**config.mk**
```make
export PLATFORM = asap7
export DESIGN_NAME = mdu_iterative
export DESIGN_NICKNAME = d
export VERILOG_FILES = /design/src/rtl/mdu_pkg.sv /design/src/rtl/mdu_abs_neg.sv /design/src/rtl/mdu_iterative.sv
export SDC_FILE = /design/constraint.sdc
export NUM_CORES = 1
export LEC_CHECK = 0
export ABC_AREA = 0
export BUFFER_PORTS_ARGS = -buffer_cell BUFx2_ASAP7_75t_R
export CAP_MARGIN = 20
export CORE_MARGIN = 1.2
export CORE_UTILIZATION = 61
export CORNER = WC
export DETAILED_ROUTE_END_ITERATION = 7
export HOLD_SLACK_MARGIN = 10.0
export PLACE_DENSITY = 0.82
export SLEW_MARGIN = 0
export SYNTH_ARGS = -nofsm -noshare
export SYNTH_HDL_FRONTEND = slang
export SYNTH_HIERARCHICAL = 1
export SYNTH_MINIMUM_KEEP_SIZE = 0
export SYNTH_SLANG_ARGS = --single-unit
```
**constraint.sdc**
```tcl
# times in ps, capacitances in fF
create_clock -name clk -period 995 [get_ports clk]
set_input_delay 49.75 -clock clk [delete_from_list [all_inputs] [get_ports clk]]
set_output_delay 49.75 -clock clk [all_outputs]
set_load 2 [all_outputs]
```
**src/rtl/mdu_pkg.sv**
```systemverilog
// Shared definitions for the iterative multiply/divide unit.
package mdu_pkg;

    localparam int unsigned MDU_WIDTH = 32;

    typedef enum logic [1:0] {
        OP_MULTU = 2'b00,
        OP_MULT  = 2'b01,
        OP_DIVU  = 2'b10,
        OP_DIV   = 2'b11
    } mduOp_t;

    typedef enum logic [1:0] {
        IDLE = 2'd0,
        RUN  = 2'd1,
        FIX  = 2'd2
    } mduState_t;

endpackage

```
**src/rtl/mdu_abs_neg.sv**
```systemverilog
// Combinational two's-complement conditional negate (magnitude / sign fix).
module mdu_abs_neg #(
    parameter int unsigned WIDTH = 32
) (
    input  logic [WIDTH-1:0] value,
    input  logic             neg,
    output logic [WIDTH-1:0] result_c
);

    // Negate when requested, otherwise pass through.
    always_comb begin
        result_c = neg ? (~value + WIDTH'(1)) : value;
    end

endmodule

```
**src/rtl/mdu_iterative.sv**
```systemverilog
// Iterative MULT/MULTU/DIV/DIVU unit holding the architectural HI/LO registers.
module mdu_iterative
    import mdu_pkg::*;
#(
    parameter int unsigned WIDTH = MDU_WIDTH
) (
    input  logic             clk,
    input  logic             rst,
    input  logic             start,
    input  logic [1:0]       op,
    input  logic [WIDTH-1:0] aData,
    input  logic [WIDTH-1:0] bData,
    input  logic             hiWe,
    input  logic             loWe,
    input  logic [WIDTH-1:0] wData,
    output logic             busy,
    output logic             done,
    output logic [WIDTH-1:0] hi,
    output logic [WIDTH-1:0] lo
);

    localparam int unsigned CW = (WIDTH > 1) ? $clog2(WIDTH) : 1;
    localparam int unsigned AW = 2 * WIDTH;

    mduState_t        state, stateNext;
    logic [CW-1:0]    count, countNext;
    // Multiply: {partial product, multiplier}. Divide: {remainder, dividend/quotient}.
    logic [AW-1:0]    acc, accNext;
    // Multiplicand for multiply, divisor for divide (magnitudes for signed ops).
    logic [WIDTH-1:0] opnd, opndNext;
    logic             isDiv, isDivNext;
    logic             signA, signANext;
    logic             signB, signBNext;
    logic             busyNext, doneNext;
    logic [WIDTH-1:0] hiNext, loNext;

    mduOp_t opIn;
    logic   opSigned, opDiv;

    assign opIn     = mduOp_t'(op);
    assign opSigned = (opIn == OP_MULT) || (opIn == OP_DIV);
    assign opDiv    = (opIn == OP_DIVU) || (opIn == OP_DIV);

    logic [WIDTH-1:0] magA, magB, quotFix, remFix;
    logic [AW-1:0]    prodFix;

    mdu_abs_neg #(.WIDTH(WIDTH)) uAbsA (
        .value(aData), .neg(opSigned & aData[WIDTH-1]), .result_c(magA));
    mdu_abs_neg #(.WIDTH(WIDTH)) uAbsB (
        .value(bData), .neg(opSigned & bData[WIDTH-1]), .result_c(magB));
    mdu_abs_neg #(.WIDTH(AW)) uFixProd (
        .value(acc), .neg(signA ^ signB), .result_c(prodFix));
    mdu_abs_neg #(.WIDTH(WIDTH)) uFixQuot (
        .value(acc[WIDTH-1:0]), .neg(signA ^ signB), .result_c(quotFix));
    mdu_abs_neg #(.WIDTH(WIDTH)) uFixRem (
        .value(acc[AW-1:WIDTH]), .neg(signA), .result_c(remFix));

    logic [WIDTH:0] mulSum, divShift, divDiff;

    // One shift-add step and one restoring-divide trial subtraction.
    assign mulSum   = {1'b0, acc[AW-1:WIDTH]} + (acc[0] ? {1'b0, opnd} : '0);
    assign divShift = {acc[AW-1:WIDTH], acc[WIDTH-1]};
    assign divDiff  = divShift - {1'b0, opnd};

    // Next-state, datapath and output logic.
    always_comb begin
        stateNext = state;
        countNext = count;
        accNext   = acc;
        opndNext  = opnd;
        isDivNext = isDiv;
        signANext = signA;
        signBNext = signB;
        hiNext    = hi;
        loNext    = lo;
        doneNext  = 1'b0;
        case (state)
            IDLE: begin
                if (start) begin
                    stateNext = RUN;
                    countNext = '0;
                    isDivNext = opDiv;
                    signANext = opSigned & aData[WIDTH-1];
                    signBNext = opSigned & bData[WIDTH-1];
                    opndNext  = opDiv ? magB : magA;
                    accNext   = {{WIDTH{1'b0}}, (opDiv ? magA : magB)};
                end else begin
                    if (hiWe) hiNext = wData;
                    if (loWe) loNext = wData;
                end
            end
            RUN: begin
                countNext = count + CW'(1);
                if (isDiv) begin
                    accNext = divDiff[WIDTH]
                            ? {divShift[WIDTH-1:0], acc[WIDTH-2:0], 1'b0}
                            : {divDiff[WIDTH-1:0], acc[WIDTH-2:0], 1'b1};
                end else begin
                    accNext = {mulSum, acc[WIDTH-1:1]};
                end
                if (count == CW'(WIDTH - 1)) stateNext = FIX;
            end
            FIX: begin
                stateNext = IDLE;
                doneNext  = 1'b1;
                if (isDiv) begin
                    // Zero divisor: quotient all ones, remainder restores to the raw dividend.
                    loNext = (opnd == '0) ? '1 : quotFix;
                    hiNext = remFix;
                end else begin
                    hiNext = prodFix[AW-1:WIDTH];
                    loNext = prodFix[WIDTH-1:0];
                end
            end
            default: stateNext = IDLE;
        endcase
        busyNext = (stateNext != IDLE);
    end

    // State and datapath registers.
    always_ff @(posedge clk or posedge rst) begin
        if (rst) begin
            state <= IDLE;
            count <= '0;
            acc   <= '0;
            opnd  <= '0;
            isDiv <= 1'b0;
            signA <= 1'b0;
            signB <= 1'b0;
            busy  <= 1'b0;
            done  <= 1'b0;
            hi    <= '0;
            lo    <= '0;
        end else begin
            state <= stateNext;
            count <= countNext;
            acc   <= accNext;
            opnd  <= opndNext;
            isDiv <= isDivNext;
            signA <= signANext;
            signB <= signBNext;
            busy  <= busyNext;
            done  <= doneNext;
            hi    <= hiNext;
            lo    <= loNext;
        end
    end

endmodule
```
==> qor.tcl, run 1 <==
set qor(setup_total_negative_slack_ps) 0
set qor(finalCriticalPeriod_ps) 840
set qor(r2r_setup_slack_ps) 155
set qor(synth-seq-cells) 172
set qor(fin_worst_skew_ps) 21.3
set qor(synth_top_area_share) 0.199
set qor(antennaDiodeCount) 0
set qor(critPathArrivalTime_ps) 947
set qor(place_hpwl_um) 6820
set qor(cells_along_the_critical_path) {INVx1 -> AND2x2 -> FAx1 -> MAJx2 -> OA211x2 -> OR2x2 -> AO211x2 -> AO211x2 -> XNOR2x1 -> BUFx3 -> AND3x1 -> XNOR2x2 -> AO21x2}
set qor(pwr-share-clk) 0.074
set qor(core_area_um2) 530
set qor(synth_cells) 2687
set qor(floorplan.die.height_um) 25.6
set qor(setup_slack_placement_ps) 167
set qor(placed_cells) 3020
set qor(wl_m2_um) 2810
set qor(ys_warns) 37
set qor(portBuffers) 168
set qor(drv.max_cap_violation_count) 0
set qor(dr.pass1.iters) 5
set qor(setup_viol_count_final) 0
set qor(synth_cell_types) 50
set qor(worstMarginPinSlew_ps) 266
set qor(worst_slack_ps) 155
set qor(grt_max_degree) 85
set qor(async_flop_share) 1.00
set qor(grt_use_total) 0.163
set qor(grt_first_pass_wirelength_um) 13400
set qor(number_of_global_route_vias_before_repair) 23800
set qor(viasPerCell) 8.98
set qor(power-per-cell-area_mw_per_mm2) 7260
set qor(layout-drive-gt1-share) 0.465
set qor(grt.m3_usage) 0.329
set qor(power.switching_mw) 1.10
set qor(power_share_of_the_combinational_group) 0.757
set qor(slew_headroom) 0.168
set qor(maxClockFrequency_mhz) 1190
set qor(tritoncts.num_buffers) 17
set qor(globalRoutem4Util) 0.0608
set qor(timing.critical_path.to_type) {register}
set qor(start_util) 0.618
set qor(timing.final.crit_share) 0.844
set qor(p_seq_frac) 0.169
set qor(area_delta_synth_final_pct) 7.08
set qor(rows) 85
set qor(post_synth.cell_area_avg_um2) 0.122
set qor(avgRoutedWirePerCell_um) 2.93
set qor(sum_of_overflow_across_all_layers_after_global_routing) 0
set qor(synth_area_leaders) {DFFASRHQNx1_ASAP7_75t_R 20%, XNOR2x2_ASAP7_75t_R 7.6%, XOR2x2_ASAP7_75t_R 7.2%}
set qor(power_leakage_nw) 3520
set qor(top_usage_layer) {M2}
set qor(grtUsagem2) 0.375
set qor(num_io_pins) 169
set qor(cts.path.max_buffers) 2
set qor(crit_slowest_cell) {DFFASRHQNx1_ASAP7_75t_R}
set qor(placer_congestion) 0.647
set qor(m3_length_um) 4400
set qor(post_cts_sizing_count) 0
set qor(detail_route.wirelength_um) 9070
set qor(drt_iter0_drc) 763
set qor(synthDominantAreaCellType) {DFFASRHQNx1_ASAP7_75t_R}
set qor(num_vias) 27800
set qor(critical_path_class) {register to register}
set qor(maxSlewViolCount) 0
set qor(drc) 0
set qor(m4RoutedLength_um) 1590
set qor(fillerInstances) 2705
set qor(cts_tree) {built}
set qor(hold_violations) 0
set qor(chipWidth_um) 25.6
set qor(layoutNonFillerInstCount) 3100
set qor(internal_power_mw) 1.45
set qor(tritoncts_num_sinks) 172
set qor(cp.required_ps) 1102
set qor(result_of_the_run) {finished clean}
set qor(h-tree-depth) 4
set qor(unrepaired_setup_endpoints_after_global_routing) {no}
set qor(drtAntennaViolNets) 0
set qor(crit_path_frequent_cell) {AO211x2_ASAP7_75t_R}
set qor(worst_setup_path_start_kind) {register}
set qor(synth_seq_area_share) 0.199
set qor(vdd_ir_drop_max_mv) 2.75
set qor(finalNetCount) 3022
set qor(cts_post_setup_buffers_inserted) 0
set qor(root_buffer) {BUFx8_ASAP7_75t_R}
set qor(die-area_um2) 654
set qor(crit_fanout) 21
set qor(hold_path_class) {input port to register}
set qor(clk-insertion-delay-late_ps) 132
set qor(syn_area_um2) 328
set qor(critical-path-max-stage-delay_ps) 127
set qor(clk_pin_slew_worst_paths_ps) 22
set qor(swShare) 0.430
set qor(synth-main-ff-cell) {DFFASRHQNx1_ASAP7_75t_R}
-- power by group through the flow --
stage,logic (mW),clock network (mW),registers [mW]
2_1_floorplan,1.77,0,0.346
3_3_place_gp,1.86,0,0.427
3_5_place_dp,1.88,0,0.431
4_1_cts,1.90,0.189,0.428
5_1_grt,1.98,0.196,0.437
6_report,1.93,0.189,0.431
-- sequential cells by signal, summed over array words and instances, names as in the netlist --
signal,count
state,2
opnd,32
signB,1
signA,1
busy,1
lo,32
isDiv,1
done,1
count,5
hi,32
acc,64
-- critical path: cells and delay by family, from the launching register on --
kind / cells / cell delay [ps]
AOI/OAI and AO/OA: 4 / 179
xor gates and xnor gates: 2 / 138
adders and majority gates: 2 / 92
buffers and inverters: 2 / 135
DFF: 1 / 127
and+or+nand+nor: 3 / 143
-- placed cells by master (no fill, tap or decap), types with 13 or more instances in the layout --
| cell type | n |
|---|---|
| AO221x1_ASAP7_75t_R | 49 |
| XOR2x2_ASAP7_75t_R | 147 |
| AO22x1_ASAP7_75t_R | 14 |
| OR3x1_ASAP7_75t_R | 122 |
| OR4x2_ASAP7_75t_R | 21 |
| OA21x2_ASAP7_75t_R | 228 |
| OR2x2_ASAP7_75t_R | 79 |
| AND3x1_ASAP7_75t_R | 27 |
| DFFASRHQNx1_ASAP7_75t_R | 172 |
| XNOR2x1_ASAP7_75t_R | 18 |
| INVx1_ASAP7_75t_R | 171 |
| BUFx16f_ASAP7_75t_R | 16 |
| XNOR2x2_ASAP7_75t_R | 155 |
| AOI21x1_ASAP7_75t_R | 44 |
| OAI21x1_ASAP7_75t_R | 23 |
| AND4x1_ASAP7_75t_R | 17 |
| AO222x2_ASAP7_75t_R | 18 |
| OR4x1_ASAP7_75t_R | 99 |
| AO32x1_ASAP7_75t_R | 35 |
| BUFx2_ASAP7_75t_R | 236 |
| NAND2x1_ASAP7_75t_R | 192 |
| INVx3_ASAP7_75t_R | 13 |
| AND2x2_ASAP7_75t_R | 221 |
| AO21x1_ASAP7_75t_R | 254 |
| OA211x2_ASAP7_75t_R | 93 |
| OR5x1_ASAP7_75t_R | 36 |
| MAJx2_ASAP7_75t_R | 34 |
| NOR2x1_ASAP7_75t_R | 79 |
| XOR2x1_ASAP7_75t_R | 22 |
| INVx2_ASAP7_75t_R | 16 |
| TIEHIx1_ASAP7_75t_R | 172 |
| OA31x2_ASAP7_75t_R | 30 |
-- final cells by class --
type                       count  area [um2]  share of cell area
clock inverter                15        3.78              0.0108
inverter                     202        9.54              0.0272
multi-input combinational   2105         236               0.673
clock buffer                  17        5.31              0.0151
tap                          170        4.96              0.0141
tie                          172        7.52              0.0214
timing repair buffer         247        18.4              0.0524
sequential                   172        65.2               0.186
-- path summary, 6_finish.rpt --
path,from,endpoint,cells past startpoint
worst min-delay path,wData[22],lo[22]$_DFFE_PP0P_,4
max in group asynchronous,rst,acc[25]$_DFFE_PP0P_,5
min in group asynchronous,rst,acc[51]$_DFFE_PP0P_,4
worst max register to register,opnd[0]$_DFFE_PP0P_,acc[58]$_DFFE_PP0P_,13
worst max-delay path,opnd[0]$_DFFE_PP0P_,acc[58]$_DFFE_PP0P_,13
worst min register to register,acc[30]$_DFFE_PP0P_,acc[30]$_DFFE_PP0P_,2
-- synth_stat cells (all sizes together) (14+ instances only) --
cell and n:
AND2 221, AND3 27, AND4 17, AO21 256
AO22 14, AO221 49, AO222 18, AO32 35
AOI21 44, BUF 207, DFFASRHQN 172, INV 202
MAJ 34, NAND2 192, NOR2 79, OA21 228
OA211 93, OA31 30, OAI21 23, OR2 84
OR3 122, OR4 120, OR5 39, XNOR2 173
XOR2 169
-- per-layer routing --
layer	vias up	share of wire
M6	0	0.0013
M1	9687	-
M2	15000	0.31
M7	-	0
M5	16	0.028
M3	2865	0.49
M4	289	0.18
-- kinds of logic (layout without fill, tap and decap cells) --
group	after synthesis	after routing	share of synthesized area
AOI/OAI and AO/OA	815	815	0.280
other	1	172	0.000133
and+or+nand+nor	912	912	0.256
adders and majority gates	36	36	0.0149
DFF	172	172	0.199
xor gates and xnor gates	342	342	0.169
buffers and inverters	409	481	0.0801
-- timing repair --
| action | in CTS | in global routing |
|---|---|---|
| endpoints found under the setup margin | 0 | 0 |
| endpoints found under the hold margin | 72 | 7 |
| hold buffers | 41 | 7 |
-- metrics by stage --
step / instance area, um2 / power [mW] / util / hold slack (ps)
floorplan: 335 / 2.11 / - / 91.6
global placement: 338 / 2.29 / 0.638 / 98.4
detailed placement: 338 / 2.32 / 0.638 / 99.0
CTS: 350 / 2.51 / 0.661 / 10.7
global route: 351 / 2.62 / 0.661 / 10.3
finish: 351 / 2.55 / 0.661 / 15.1
Note: power is estimated with default switching activity, not from simulation.
==> inputs of run 2 (changes only) <==
- CORE_UTILIZATION: 61 -> 57
- PLACE_DENSITY: 0.82 -> 0.81
- clock period: 995 -> 710 ps (I/O delays scaled with it)
==> run 2 against run 1 <==
Against the previous run:
- the run now ends with negative setup slack unresolved
- clock power rose by 38%
- via count rose by 2.7%
- first-iteration DRC count rose by 25%
- worst hold slack got worse by 0.39 ps
- non-clock buffer count rose by 169
- sequential power rose by 23%
- sequential share of layout area fell by 0.69 points
- count of clock-buffer cells in the layout rose by 1
- combinational power rose by 51%
- critical path type unchanged
==> qor.tcl, run 2 (synthesis results as in run 1) <==
set qor(result_of_the_run) {finished with violations}
set qor(failed_checks) {negative setup slack}
set qor(avgRoutedWirePerCell_um) 2.85
set qor(layout.cells.most_common_list) {379 x BUFx2_ASAP7_75t_R, 254 x AO21x1_ASAP7_75t_R, 228 x OA21x2_ASAP7_75t_R}
set qor(number_of_global_route_vias_before_repair) 24500
set qor(hold_violations) 0
set qor(cts_tree) {built}
set qor(postLayoutCoreUtil) 0.641
set qor(tritoncts.num_buffers) 17
set qor(largest_reg_flops) 64
set qor(critical_path_class) {register to register}
set qor(clk-insertion-delay-late_ps) 123
set qor(crit_fanout) 9
set qor(grt_first_pass_wirelength_um) 13700
set qor(hold_path_class) {input port to register}
set qor(layout-drive-gt1-share) 0.494
set qor(setup_viol_count_final) 9
set qor(placer_congestion) 0.658
set qor(drtAntennaViolNets) 0
set qor(place_area_um2) 348
set qor(layout_commonest_cell) {BUFx2_ASAP7_75t_R}
set qor(root_buffer) {BUFx8_ASAP7_75t_R}
set qor(num_io_pins) 169
set qor(drt_iter0_drc) 952
set qor(m4RoutedLength_um) 1560
set qor(cts.path.max_buffers) 2
set qor(tritoncts_num_sinks) 172
set qor(place_hpwl_um) 7060
set qor(unrepaired_setup_endpoints_after_global_routing) {yes}
set qor(num_vias) 28600
set qor(largest-register) {acc}
set qor(detail_route.wirelength_um) 9350
set qor(m3_length_um) 4590
set qor(portBuffers) 168
set qor(start_util) 0.576
set qor(drv.max_cap_violation_count) 0
set qor(cp.required_ps) 818
set qor(floorplan.die.height_um) 26.4
set qor(viasPerCell) 8.73
set qor(die-area_um2) 696
set qor(maxClockFrequency_mhz) 1400
set qor(timing.final.crit_share) 1.01
set qor(dr.pass1.iters) 7
set qor(worstMarginPinSlew_ps) 297
set qor(chipWidth_um) 26.4
set qor(rows) 88
set qor(grt_max_degree) 86
set qor(fin_worst_skew_ps) 11.7
set qor(h-tree-depth) 4
set qor(drc) 0
set qor(area_delta_synth_final_pct) 11.2
set qor(sum_of_overflow_across_all_layers_after_global_routing) 0
set qor(critPathArrivalTime_ps) 825
set qor(core_area_um2) 568
set qor(power-per-cell-area_mw_per_mm2) 10200
set qor(finalCriticalPeriod_ps) 716
set qor(power_leakage_nw) 3730
set qor(final_cell_area_um2) 364
set qor(vdd_ir_drop_max_mv) 3.70
set qor(clk_pin_slew_worst_paths_ps) 21
set qor(worst_slack_ps) -6.39
set qor(slew_headroom) 0.0706
set qor(antennaDiodeCount) 0
set qor(finalNetCount) 3191
set qor(grt_use_total) 0.155
set qor(dr.max_layer_used) {M7}
set qor(maxSlewViolCount) 0
set qor(wl_m2_um) 2890
set qor(worst_setup_path_start_kind) {register}
set qor(timing.critical_path.to_type) {register}
## run 2: metrics by stage
step / hold slack, ps / std cells / total power, mW / setup WS [ps] / setup TNS (ps)
2_1_floorplan: 77.3 / 2858 / 2.97 / -99.8 / -1063
3_3_place_gp: 89.6 / 3150 / 3.31 / 13.0 / 0
3_5_place_dp: 89.7 / 3150 / 3.34 / 7.71 / 0
4_1_cts: 10.4 / 3258 / 3.61 / 4.83 / 0
5_1_grt: 11.1 / 3275 / 3.79 / -13.4 / -151
6_report: 14.7 / 3275 / 3.70 / -6.39 / -32.6
## run 2: final timing paths
kind                                     start                  end  slack, ps  depth (start not counted)
min                                   aData[0]  opnd[0]$_DFFE_PP0P_         15                          5
min in group asynchronous                  rst  acc[46]$_DFFE_PP0P_         20                          5
max in group asynchronous                  rst   hi[29]$_DFFE_PP0P_        436                          6
min reg2reg                opnd[3]$_DFFE_PP0P_  opnd[3]$_DFFE_PP0P_         90                          1
max reg2reg                opnd[0]$_DFFE_PP0P_  acc[39]$_DFFE_PP0P_         -6                         13
max                        opnd[0]$_DFFE_PP0P_  acc[39]$_DFFE_PP0P_         -6                         13
## run 2: layout make-up
class	instances	area (um2)
timing repair buffer	416	31.7
multi-input combinational	2105	236
tap	176	5.13
clock buffer	18	5.51
sequential	172	65.2
tie	172	7.52
fill	2735	204
inverter	202	9.56
clock inverter	14	3.32
## run 2: report_power, final
| part | switching [mW] | total [mW] | internal, mW |
|---|---|---|---|
| sequential | 0.121 | 0.530 | 0.408 |
| clock | 0.117 | 0.261 | 0.144 |
| combinational | 1.34 | 2.91 | 1.57 |
## run 2: critical path, cell delays in order, from the launching register on
cell	delay, ps
DFFASRHQNx1_ASAP7_75t_R	101
INVx1_ASAP7_75t_R	32
AND2x2_ASAP7_75t_R	38
FAx1_ASAP7_75t_R	33
MAJx2_ASAP7_75t_R	55
OA211x2_ASAP7_75t_R	50
OR2x2_ASAP7_75t_R	43
AO211x2_ASAP7_75t_R	48
AO211x2_ASAP7_75t_R	45
XNOR2x1_ASAP7_75t_R	54
BUFx3_ASAP7_75t_R	61
AND2x2_ASAP7_75t_R	44
XNOR2x1_ASAP7_75t_R	29
AO222x2_ASAP7_75t_R	65
## run 2: what timing repair did
action,4_1_cts,5_1_grt
setup buffers,0,15
hold buffers,76,0
pin swaps,0,8
resized for setup,1,12
endpoints found under the setup margin,1,21
cloned,0,2
hold endpoints to repair,134,0
## run 2: per-layer routing
layer,vias to the layer above,track usage
M7,-,0
M3,3043,0.312
M2,15200,0.355
M1,10000,-
M5,14,0.0379
M6,2,0
M4,273,0.0484
==> inputs of run 3 (changes only) <==
- PLACE_DENSITY: 0.81 -> 0.82
==> run 3 against run 2 <==
Against the previous run:
- global-route usage down 0.11 points
- the flow now finishes without violations
- wire length down 1.4%
- largest power group unchanged
- non-clock buffer count up 1
- largest cell class unchanged
==> qor.tcl, run 3 (synthesis results as in run 1) <==
set qor(place_hpwl_um) 7000
set qor(cp.required_ps) 814
set qor(slew_headroom) 0.108
set qor(fillerInstances) 2739
set qor(finalNetCount) 3192
set qor(tritoncts.num_buffers) 17
set qor(largest_reg_flops) 64
set qor(layout.cells.most_common_list) {387 x BUFx2_ASAP7_75t_R, 254 x AO21x1_ASAP7_75t_R, 228 x OA21x2_ASAP7_75t_R}
set qor(placer_congestion) 0.638
set qor(wl_m2_um) 2820
set qor(hold_path_class) {input port to register}
set qor(cell_depth_of_the_worst_hold_path) 4
set qor(number_of_global_route_vias_before_repair) 24500
set qor(m3_length_um) 4470
set qor(worstMarginPinSlew_ps) 286
set qor(area_delta_synth_final_pct) 11.0
set qor(timing.final.crit_share) 0.996
set qor(vdd_ir_drop_max_mv) 4.25
set qor(critPathArrivalTime_ps) 811
set qor(worst_setup_path_start_kind) {register}
set qor(m4RoutedLength_um) 1640
set qor(unrepaired_setup_endpoints_after_global_routing) {yes}
set qor(drt_iter0_drc) 837
set qor(grt_use_total) 0.154
set qor(maxClockFrequency_mhz) 1410
set qor(maxSlewViolCount) 0
set qor(grt_max_degree) 115
set qor(cts.path.max_buffers) 2
set qor(setup_total_negative_slack_ps) 0
set qor(layout_commonest_cell) {BUFx2_ASAP7_75t_R}
set qor(cts_tree) {built}
set qor(power_leakage_nw) 3720
set qor(floorplan.die.height_um) 26.4
set qor(drv.max_cap_violation_count) 0
set qor(num_vias) 28400
set qor(worstReg2RegEnd) {acc[47]$_DFFE_PP0P_}
set qor(avgRoutedWirePerCell_um) 2.82
set qor(hold_path_startpoint) {wData[4]}
set qor(setup_viol_count_final) 0
set qor(layout-drive-gt1-share) 0.494
set qor(start_util) 0.576
set qor(drtAntennaViolNets) 0
set qor(tritoncts_num_sinks) 172
set qor(placed_cells) 3155
set qor(r2r_setup_slack_ps) 3
set qor(critical-path-max-stage-delay_ps) 92
set qor(viasPerCell) 8.68
set qor(die-area_um2) 696
set qor(dr.pass1.iters) 4
set qor(rows) 88
set qor(critical-path-top-delay-family) {compound AO/OA/AOI/OAI gates}
set qor(power-per-cell-area_mw_per_mm2) 10100
set qor(clk_pin_slew_worst_paths_ps) 24
set qor(timing.critical_path.to_type) {register}
set qor(holdPathEnd) {lo[4]$_DFFE_PP0P_}
set qor(hold_violations) 0
set qor(result_of_the_run) {finished clean}
set qor(finalCriticalPeriod_ps) 707
set qor(r2r_start) {opnd[0]$_DFFE_PP0P_}
set qor(num_io_pins) 169
set qor(critical_path_class) {register to register}
set qor(antennaDiodeCount) 0
set qor(portBuffers) 168
set qor(clk-insertion-delay-late_ps) 131
set qor(p_total_mw) 3.67
set qor(root_buffer) {BUFx8_ASAP7_75t_R}
set qor(grt_first_pass_wirelength_um) 13600
set qor(cells_along_the_critical_path) {INVx1 -> AND2x2 -> FAx1 -> MAJx2 -> OA211x2 -> OR2x2 -> AO211x2 -> AO211x2 -> XNOR2x1 -> BUFx6f -> AND2x2 -> XNOR2x2 -> AO222x2}
set qor(crit_slowest_cell) {DFFASRHQNx1_ASAP7_75t_R}
set qor(h-tree-depth) 4
set qor(sum_of_overflow_across_all_layers_after_global_routing) 0
set qor(layoutNonFillerInstCount) 3276
set qor(cp.buffers_inverters) 2
set qor(crit_fanout) 12
set qor(largest-register) {acc}
set qor(core_area_um2) 568
set qor(fin_worst_skew_ps) 21.8
set qor(drc) 0
set qor(reg2reg_path_depth) 13
set qor(detail_route.wirelength_um) 9220
set qor(chipWidth_um) 26.4
-- run 3: worst max-delay path by stage --
stage / start / end / slack (ps) / depth (start not counted)
after CTS: opnd[0]$_DFFE_PP0P_ / acc[47]$_DFFE_PP0P_ / -2 / 13
after detailed placement: opnd[0]$_DFFE_PP0P_ / acc[53]$_DFFE_PP0P_ / 2 / 13
after global placement: opnd[0]$_DFFE_PP0P_ / acc[53]$_DFFE_PP0P_ / 7 / 13
final: opnd[0]$_DFFE_PP0P_ / acc[47]$_DFFE_PP0P_ / 3 / 13
after global routing: opnd[0]$_DFFE_PP0P_ / acc[61]$_DFFE_PP0P_ / -7 / 12
after floorplan: acc[0]$_DFFE_PP0P_ / acc[61]$_DFFE_PP0P_ / -100 / 17
-- run 3: worst reg2reg max path, stage delays in order (launching register included) --
cell,delay (ps)
DFFASRHQNx1_ASAP7_75t_R,92
INVx1_ASAP7_75t_R,23
AND2x2_ASAP7_75t_R,37
FAx1_ASAP7_75t_R,50
MAJx2_ASAP7_75t_R,54
OA211x2_ASAP7_75t_R,38
OR2x2_ASAP7_75t_R,34
AO211x2_ASAP7_75t_R,56
AO211x2_ASAP7_75t_R,53
XNOR2x1_ASAP7_75t_R,48
BUFx6f_ASAP7_75t_R,52
AND2x2_ASAP7_75t_R,38
XNOR2x2_ASAP7_75t_R,53
AO222x2_ASAP7_75t_R,63
-- run 3: final cells by class --
type / instances / area (um2) / area share
multi-input combinational: 2105 / 236 / 0.649
sequential: 172 / 65.2 / 0.179
timing repair buffer: 417 / 31.8 / 0.0873
inverter: 202 / 9.56 / 0.0263
tie: 172 / 7.52 / 0.0207
clock buffer: 20 / 5.66 / 0.0156
tap: 176 / 5.13 / 0.0141
clock inverter: 12 / 2.68 / 0.00738
-- run 3: power by group --
group / switching (mW) / internal [mW] / total, mW
combinational: 1.33 / 1.56 / 2.89
clock: 0.112 / 0.145 / 0.257
sequential: 0.120 / 0.408 / 0.528
total: 1.56 / 2.11 / 3.67
-- run 3: metal layers --
| metal | up-vias | global-route usage | share of wire |
|---|---|---|---|
| M6 | 0 | 0 | 0.0017 |
| M7 | - | 0 | 0 |
| M4 | 287 | 0.0528 | 0.18 |
| M3 | 3063 | 0.307 | 0.48 |
| M1 | 10000 | - | - |
| M5 | 16 | 0.0336 | 0.031 |
| M2 | 15000 | 0.356 | 0.31 |
-- run 3: metrics by stage --
stage	utilization	hold WS [ps]	area (um2)	setup slack (ps)
after detailed placement	0.613	96.7	349	1.87
after global placement	0.613	96.5	349	6.67
final	0.640	7.76	364	2.97
after floorplan	-	77.3	336	-99.8
after CTS	0.638	10.4	363	-2.16
after global routing	0.640	10.3	364	-6.56
-- run 3: what timing repair did --
action | CTS | global route
resized for setup | 1 | 6
hold endpoints to repair | 146 | 2
setup buffers | 0 | 8
gates cloned | 0 | 2
pin swaps | 0 | 9
hold buffers | 77 | 2
setup endpoints to repair | 3 | 25
